File: config.mk
export PLATFORM = ihp-sg13g2
export DESIGN_NAME = bcd_disp_mux
export DESIGN_NICKNAME = d
export VERILOG_FILES = /design/src/rtl/bcd_disp_pkg.sv /design/src/rtl/seg7_decode.sv /design/src/rtl/bcd_disp_mux.sv
export SDC_FILE = /design/constraint.sdc
export NUM_CORES = 1
export LEC_CHECK = 0
export BUFFER_PORTS_ARGS = -buffer_cell sg13g2_buf_1
export CORE_ASPECT_RATIO = 1.4
export CORE_MARGIN = 17
export CORE_UTILIZATION = 55
export DETAILED_ROUTE_END_ITERATION = 6
export GPL_ROUTABILITY_DRIVEN = 1
export GPL_TIMING_DRIVEN = 1
export PLACE_DENSITY_LB_ADDON = 0.15
export SYNTH_ARGS = -nofsm -noshare
export SYNTH_HDL_FRONTEND = slang
export SYNTH_SLANG_ARGS = --single-unit
File: constraint.sdc
create_clock -name clk -period 1.75 [get_ports clk]
set_input_delay 0.35 -clock clk [delete_from_list [all_inputs] [get_ports clk]]
set_output_delay 0.35 -clock clk [all_outputs]
set_load 0.1 [all_outputs]
File: src/rtl/bcd_disp_pkg.sv
// Purpose : shared types and constants for the 3-digit BCD scanned display.
// Latency : n/a (package only).
// Backpr. : n/a (package only).
//
// Contents: scan-state enumeration, active-low {g,f,e,d,c,b,a} segment
// patterns for digits 0-9, DASH and BLANK, and the digit count.
package bcd_disp_pkg;

    localparam int NUM_DIGITS = 3;

    // One display slot per digit, each followed by an all-off gap so the
    // segment lines settle before the next anode turns on.
    typedef enum logic [2:0] {
        D0   = 3'd0,
        GAP0 = 3'd1,
        D1   = 3'd2,
        GAP1 = 3'd3,
        D2   = 3'd4,
        GAP2 = 3'd5
    } scan_state_t;

    localparam logic [6:0] SEG_0     = 7'b1000000;
    localparam logic [6:0] SEG_1     = 7'b1111001;
    localparam logic [6:0] SEG_2     = 7'b0100100;
    localparam logic [6:0] SEG_3     = 7'b0110000;
    localparam logic [6:0] SEG_4     = 7'b0011001;
    localparam logic [6:0] SEG_5     = 7'b0010010;
    localparam logic [6:0] SEG_6     = 7'b0000010;
    localparam logic [6:0] SEG_7     = 7'b1111000;
    localparam logic [6:0] SEG_8     = 7'b0000000;
    localparam logic [6:0] SEG_9     = 7'b0010000;
    localparam logic [6:0] SEG_DASH  = 7'b0111111;
    localparam logic [6:0] SEG_BLANK = 7'b1111111;

endpackage

File: src/rtl/seg7_decode.sv
// Purpose : nibble to active-low 7-segment pattern; 10-15 show a dash.
// Latency : combinational, zero cycles.
// Backpr. : none.
//
// Ports: nib [3:0] digit value, blank forces all segments off,
//        seg [6:0] {g,f,e,d,c,b,a} active-low.
module seg7_decode
    import bcd_disp_pkg::*;
(
    input  logic [3:0] nib,
    input  logic       blank,
    output logic [6:0] seg
);

    always_comb begin
        seg = SEG_DASH;
        if (blank) begin
            seg = SEG_BLANK;
        end else begin
            case (nib)
                4'd0:    seg = SEG_0;
                4'd1:    seg = SEG_1;
                4'd2:    seg = SEG_2;
                4'd3:    seg = SEG_3;
                4'd4:    seg = SEG_4;
                4'd5:    seg = SEG_5;
                4'd6:    seg = SEG_6;
                4'd7:    seg = SEG_7;
                4'd8:    seg = SEG_8;
                4'd9:    seg = SEG_9;
                default: seg = SEG_DASH;
            endcase
        end
    end

endmodule

File: src/rtl/bcd_disp_mux.sv
// Purpose : time-multiplexed driver for a 3-digit BCD seven-segment display.
// Latency : outputs combinational from scan state; a load becomes visible at the next D0 (<= 6*REFRESH_DIV+1 cycles).
// Backpr. : none; load is a strobe into a pending register, newest value wins.
//
// Ports: clk, rst_n (async active-low); bcd_in[11:8|7:4|3:0] = hundreds|tens|units,
//        load strobe; an[3:0] active-low anodes (an[3] unused, held 1);
//        seg[6:0] {g,f,e,d,c,b,a} active-low; dp held 1; err = invalid nibble shown.
// Build option: define BCD_DISP_LZB_EN to blank leading zeros (units never blanked).
module bcd_disp_mux
    import bcd_disp_pkg::*;
#(
    parameter int REFRESH_DIV = 100000
) (
    input  logic        clk,
    input  logic        rst_n,
    input  logic [11:0] bcd_in,
    input  logic        load,
    output logic [3:0]  an,
    output logic [6:0]  seg,
    output logic        dp,
    output logic        err
);

    localparam logic [19:0] CNT_MAX = 20'(REFRESH_DIV - 1);

    logic [19:0]               cnt;
    logic                      tick;
    scan_state_t               state;
    logic [NUM_DIGITS*4-1:0]   pend;
    logic [NUM_DIGITS*4-1:0]   disp;

    logic [3:0]                hund;
    logic [3:0]                tens;
    logic [3:0]                units;
    logic                      blank_hund;
    logic                      blank_tens;

    logic [3:0]                mux_nib;
    logic                      mux_blank;

    // Scan prescaler
    assign tick = (cnt == CNT_MAX);

    always_ff @(posedge clk or negedge rst_n) begin
        if (!rst_n) begin
            cnt <= '0;
        end else if (tick) begin
            cnt <= '0;
        end else begin
            cnt <= cnt + 20'd1;
        end
    end

    // Scan FSM plus pending/display registers. The display register only
    // changes on the GAP2->D0 step so a frame never mixes old and new digits.
    always_ff @(posedge clk or negedge rst_n) begin
        if (!rst_n) begin
            state <= GAP2;
            pend  <= '0;
            disp  <= '0;
        end else begin
            if (load) begin
                pend <= bcd_in;
            end
            if (tick) begin
                case (state)
                    D0:   state <= GAP0;
                    GAP0: state <= D1;
                    D1:   state <= GAP1;
                    GAP1: state <= D2;
                    D2:   state <= GAP2;
                    GAP2: begin
                        state <= D0;
                        disp  <= pend;
                    end
                    default: state <= GAP2;
                endcase
            end
        end
    end

    assign hund  = disp[11:8];
    assign tens  = disp[7:4];
    assign units = disp[3:0];

    // Only zero nibbles are ever blanked, so an invalid digit keeps its dash.
`ifdef BCD_DISP_LZB_EN
    assign blank_hund = (hund == 4'd0);
    assign blank_tens = (hund == 4'd0) && (tens == 4'd0);
`else
    assign blank_hund = 1'b0;
    assign blank_tens = 1'b0;
`endif

    // Digit select: gaps drive everything off through the decoder's blank.
    always_comb begin
        an        = 4'b1111;
        mux_nib   = units;
        mux_blank = 1'b1;
        case (state)
            D0: begin
                an        = 4'b1110;
                mux_nib   = units;
                mux_blank = 1'b0;
            end
            D1: begin
                an        = 4'b1101;
                mux_nib   = tens;
                mux_blank = blank_tens;
            end
            D2: begin
                an        = 4'b1011;
                mux_nib   = hund;
                mux_blank = blank_hund;
            end
            default: begin
                an        = 4'b1111;
                mux_nib   = units;
                mux_blank = 1'b1;
            end
        endcase
    end

    seg7_decode u_seg7 (
        .nib   (mux_nib),
        .blank (mux_blank),
        .seg   (seg)
    );

    assign dp  = 1'b1;
    assign err = (hund > 4'd9) || (tens > 4'd9) || (units > 4'd9);

endmodule

==> results of run 1 <==
[per-stage QoR]
stage / util [%] / total power, mW / setup slack [ns] / area [um2] / hold slack [ns]
after global placement: 61.6 / 1.55 / 0.225 / 4650 / 0.269
after floorplan: - / 1.52 / -0.0930 / 4370 / 0.259
after CTS: 64.4 / 1.95 / 0.00305 / 4860 / 0.287
final: 64.8 / 1.93 / 0.0218 / 4890 / 0.282
after detailed placement: 61.6 / 1.55 / 0.211 / 4650 / 0.277
after global routing: 64.8 / 2.00 / -0.114 / 4890 / 0.283
[worst max path at each step]
stage,to,depth (start not counted)
2_1_floorplan,seg[2],6
3_3_place_gp,seg[1],6
3_5_place_dp,seg[1],7
4_1_cts,seg[3],7
5_1_grt,seg[3],7
6_report,seg[0],7
[power by group through the flow]
| stage | clock network, mW | logic (mW) | registers, mW |
|---|---|---|---|
| floorplan | 0 | 0.0291 | 1.49 |
| global placement | 0 | 0.0547 | 1.49 |
| detailed placement | 0 | 0.0559 | 1.49 |
| CTS | 0.418 | 0.0557 | 1.47 |
| global route | 0.464 | 0.0602 | 1.47 |
| finish | 0.403 | 0.0550 | 1.47 |
[cell usage after synthesis, drive strengths merged]
cell	instances	area, um2
mux2	27	490
nor2	12	87.1
dfrbpq	47	2300
nand2b	3	27.2
and4	3	43.5
nor2b	3	27.2
or4	1	14.5
nand3b	3	38.1
a221oi	4	58.1
nor3	2	18.1
a22oi	2	21.7
or3	3	38.1
o21ai	13	118
inv	8	43.5
and2	9	81.6
tiehi	1	7.26
a21oi	8	72.6
nand2	10	72.6
xor2	7	102
nor4	3	43.5
a21o	4	50.8
buf	11	88.9
xnor2	14	203
nand4	2	21.8
nand3	22	200
[kinds of logic (layout without fill, tap and decap cells)]
family                    Yosys count  count (layout)  share of synthesized area (%)
DFF                                47              47                           53.9
other                               1               2                          0.170
xor gates and xnor gates           21              21                           7.14
muxes                              27              27                           11.5
AOI/OAI and AO/OA                  31              31                           7.52
and+or+nand+nor                    76              76                           16.7
buffers and inverters              19              74                           3.10
[per-layer routing]
| metal | part of all wire [%] | global-route usage [%] | vias to the layer above |
|---|---|---|---|
| Metal5 | 0 | 0 | - |
| Metal4 | 2.8 | 0 | 0 |
| Metal3 | 37 | 8.53 | 32 |
| Metal2 | 60 | 18.9 | 729 |
| Metal1 | - | - | 933 |
[flip-flops by register name, summed over array words and instances (netlist names)]
register	flops
pend	12
cnt	20
disp	12
state	3
[timing repair]
action,in CTS,in global routing
gates resized for setup,2,3
hold buffers,0,0
pin swaps,7,15
endpoints found under the setup margin,7,7
setup buffers,9,3
[area by class of cell]
cell class	instances	area [um2]
flip-flops and latches	47	2310
clock buffers	9	131
fillers	365	2660
multi-input cells	155	1860
inverters	8	45.4
repair buffers	56	528
clock inverters	1	5.44
tie cells	2	14.5
==> flow_summary.yaml, run 1 <==
cells_and_area:
  nets: 294
  finalNonFillerCells: 278
  area_delta_synth_final_pct: 14.4
  diodes: 0
  final_cell_mix: "dfrbpq_1, buf_1, mux2_1"
  layout-drive-gt1-share_pct: 11.2
worst_setup_path:
  r2r-end: "state[2]"
  worstRegToRegCells: 7
  critPathTopFamily: "simple AND/OR/NAND/NOR gates"
  worstSetupEndpointType: "output pin"
  crit_start: "state[2]"
  critPathArrivalTime_ns: 1.38
  critPathMaxStageDelay_ns: 0.20
  timing.rr.start: "cnt[0]"
  path_class: "reg -> out"
  crit_path_max_fanout: 8
  regToRegSetupSlack_ns: 0.26
  path_cells: "buf_2 > or3_1 > a21o_1 > nand2_1 > mux2_1 > a22oi_1 > buf_8"
  cp_num_buf_inv: 2
  required_ns: 1.40
  cp-start-kind: "register"
  crit_slowest_cell: "dfrbpq_2"
floorplanning:
  die_area_um2: 15000
  ios: 28
  dieHeight_um: 138
  core_um2: 7540
  tap_cells: 0
  rows: 27
  die_w_um: 108
  start_util_pct: 56.6
clock_tree:
  cts_buffer_depth: 2
  cts_sinks: 47
  clk_pin_slew_worst_paths_ns: 0.04
  htree_levels: 3
  cts_buffers: 9
  cts_tree: "built"
  clock_latency_ns: 0.23
  ctsRootBufferMaster: "buf_4"
min_path:
  hp-start: "cnt[19]"
  min_to: "cnt[19]"
  worst_hold_path_type: "reg -> reg"
  hold_depth: 1
timing:
  grt_setup_unrepaired: "yes"
  setup_viol: 0
  tns_ns: 0
  drv_fanout: 0
  fmax_ghz: 0.579
  maxSlewHeadroom_pct: 83.3
  slew_viol_final: 0
  period_minus_slack_ns: 1.73
  post-route-period-util_pct: 98.8
  worst_pin_slew_ns: 0.420
  final-hold-violation-count: 0
  skew_ns: 0.00180
pwr:
  power.net_switching_uw: 253
  p_comb_share_pct: 2.8
  seqPwrFrac_pct: 76.3
  power_density_nw_per_um2: 395
  power.internal_mw: 1.68
  clockPowerShare_pct: 20.9
  switching_share_pct: 13.1
  p_leak_nw: 192
  ir_worst_vdd_mv: 1.89
detailed_routing:
  drc_errors: 0
  num_vias: 1694
  wl_um: 6460
  wl_per_cell_um: 23.2
  dr_wl_metal4_um: 178
  wl_metal3_um: 2410
  metal2Wirelength_um: 3870
  first_pass_iters: 4
  ant_nets: 0
  drt_iter0_drc: 69
  vias_per_cell: 6.09
global_routing:
  grt_pass1_wl_um: 10700
  grt_use_total_pct: 6.49
  grt_pass1_vias: 1754
  antenna_found_initial: 0
  grt_overflow: 0
  grt_max_degree: 9
run_status:
  status: "finished clean"
synthesis:
  ys_seq_elements: 47
  synth_area_per_cell_um2: 19.2
  synth_cells: 222
  synth_area_um2: 4270
  synthDistinctLibCells: 28
  yosys_warnings: 1
  synth_seq_area_share_pct: 53.9
placement:
  gp_congestion: 0.465
  io_buffers: 25
  dpl.cell_count: 256
  place_hpwl_um: 5060
flow_run:
  drv_cap: 0
Power figures use the tool's default switching activity.
==> inputs of run 2 (changes only) <==
--- a/config.mk
+++ b/config.mk
@@ -14,4 +14,5 @@
 export GPL_TIMING_DRIVEN = 1
 export PLACE_DENSITY_LB_ADDON = 0.15
+export SETUP_SLACK_MARGIN = 0.05
 export SYNTH_ARGS = -nofsm -noshare
 export SYNTH_HDL_FRONTEND = slang
==> constraint.sdc (replaced) <==
create_clock -name clk -period 1.75 [get_ports clk]
set_input_delay 0.35 -clock clk [delete_from_list [all_inputs] [get_ports clk]]
set_output_delay 0.35 -clock clk [all_outputs]
set_load 0.01 [all_outputs]
==> run 2 against run 1 <==
Compared with the run above: fmax rose by 4.6%; largest cell class unchanged; total power barely moved; clock-buffer cell count did not move; clock skew rose by 0.0026 ns; sequential share of layout area rose by 1.2 points; die area did not move; routed wire length rose by 2.7%; via count rose by 2.2%; critical path depth fell by 1; flip-flop and latch count did not move; utilization fell by 1.6 points.
==> flow_summary.yaml, run 2 (synthesis gave the netlist of run 1 again) <==
run_status:
  status: "finished clean"
floorplanning:
  tap_cells: 0
  ios: 28
  start_util_pct: 56.6
  core_um2: 7540
  die_w_um: 108
  die_area_um2: 15000
  rows: 27
  dieHeight_um: 138
detailed_routing:
  vias_per_cell: 6.36
  ant_nets: 0
  wl_um: 6640
  drt_iter0_drc: 152
  wl_per_cell_um: 24.4
  num_vias: 1731
  drc_errors: 0
  first_pass_iters: 4
clock_tree:
  clock_latency_ns: 0.23
  cts_buffer_depth: 2
  clk_pin_slew_worst_paths_ns: 0.04
  holdBufCountCts: 0
  htree_levels: 3
  ctsRootBufferMaster: "buf_4"
  cts_buffers: 9
  cts_tree: "built"
  cts_sinks: 47
cells_and_area:
  largest_reg_flops: 20
  fill_cells: 395
  finalNonFillerCells: 272
  layout-drive-gt1-share_pct: 11.4
  layout_commonest_cell: "dfrbpq_1"
  reg_top3: "cnt (20), disp (12), pend (12)"
  nets: 288
  diodes: 0
  final_cell_mix: "dfrbpq_1, buf_1, mux2_1"
  area_delta_synth_final_pct: 11.6
  regMostFlops: "cnt"
timing:
  grt_setup_unrepaired: "yes"
  maxSlewHeadroom_pct: 89.8
  skew_ns: 0.00437
  tns_ns: 0
  post-route-period-util_pct: 94.4
  slew_viol_final: 0
  period_minus_slack_ns: 1.65
  worst_pin_slew_ns: 0.256
  postLayoutSetupSlackWorst_ns: 0.0985
  fmax_ghz: 0.606
  final-hold-violation-count: 0
  drv_fanout: 0
  setup_viol: 0
worst_setup_path:
  worstSetupEndpointType: "output pin"
  required_ns: 1.40
  crit_path_max_fanout: 6
  cp-start-kind: "register"
  critPathArrivalTime_ns: 1.30
  path_class: "reg -> out"
pwr:
  power_density_nw_per_um2: 406
  p_comb_share_pct: 2.5
  power.internal_mw: 1.68
  seqPwrFrac_pct: 76.3
  power.net_switching_uw: 253
  p_leak_nw: 195
  ir_worst_vdd_mv: 2.72
  clockPowerShare_pct: 21.2
  switching_share_pct: 13.1
global_routing:
  antenna_found_initial: 0
  grt_overflow: 0
  grt_pass1_vias: 1743
  grt_max_degree: 9
  grt_use_total_pct: 6.46
  grt_pass1_wl_um: 10800
min_path:
  worst_hold_path_type: "reg -> reg"
flow_run:
  drv_cap: 0
placement:
  place_hpwl_um: 5130
  io_buffers: 25
  post-place-ws_ns: 0.226
  gp_congestion: 0.479
  dpl.cell_count: 258
## run 2: cell types whose count changed in the layout (fill, tap and decap cells not counted), moves of 2 or more
cell,before,now
a21oi_1,4,6
buf_2,4,6
buf_1,45,41
buf_8,7,1
buf_4,9,11
a21oi_2,4,2
## run 2: stage by stage
| stage | power [mW] | util (%) | hold WS (ns) | area (um2) |
|---|---|---|---|---|
| floorplan | 1.51 | - | 0.259 | 4280 |
| global placement | 1.54 | 60.1 | 0.270 | 4530 |
| detailed placement | 1.54 | 60.1 | 0.276 | 4530 |
| CTS | 1.95 | 62.0 | 0.291 | 4680 |
| global route | 1.99 | 63.2 | 0.289 | 4770 |
| finish | 1.93 | 63.2 | 0.288 | 4770 |
## run 2: metal layers
metal	up-vias	share of wire [%]	track usage, %	routed length [um]
Metal1	917	-	-	-
Metal2	761	58	18.4	3830
Metal3	53	38	8.83	2530
Metal4	0	4.1	0	273
Metal5	-	0	0	0
## run 2: worst paths after layout
kind                          start       end  slack, ns  cells past startpoint
setup / recovery           state[2]    seg[3]        0.1                      6
hold / removal               cnt[3]    cnt[3]       0.29                      1
setup reg to reg             cnt[0]   disp[9]       0.29                      6
hold reg to reg              cnt[3]    cnt[3]       0.29                      1
max in group asynchronous     rst_n  pend[10]       0.92                      3
min in group asynchronous     rst_n  state[1]       0.40                      1
## run 2: power by group through the flow
| stage | Clock (mW) | Combinational [mW] | Sequential (mW) |
|---|---|---|---|
| CTS | 0.423 | 0.0497 | 1.47 |
| finish | 0.409 | 0.0490 | 1.47 |
| global route | 0.459 | 0.0547 | 1.47 |
| detailed placement | 0 | 0.0496 | 1.49 |
| floorplan | 0 | 0.0217 | 1.49 |
| global placement | 0 | 0.0484 | 1.49 |
## run 2: layout make-up
cell class | instances | area (um2) | share of cell area, %
multi-input combinational | 155 | 1860 | 39.0
sequential | 47 | 2310 | 48.4
clock buffer | 9 | 131 | 2.74
inverter | 8 | 45.4 | 0.952
timing repair buffer | 50 | 405 | 8.49
tie | 2 | 14.5 | 0.305
clock inverter | 1 | 5.44 | 0.114
## run 2: what timing repair did
item,in CTS,in global routing
pin swaps,0,9
endpoints found under the hold margin,0,0
endpoints found under the setup margin,6,7
resized for setup,3,17
setup buffers,0,4
## run 2: worst max-delay path, stage by stage, from the launching register on
cell	delay (ns)
dfrbpq_2	0.23
xor2_1	0.13
nand2b_2	0.18
a21o_1	0.19
a221oi_1	0.17
o21ai_1	0.09
buf_2	0.09
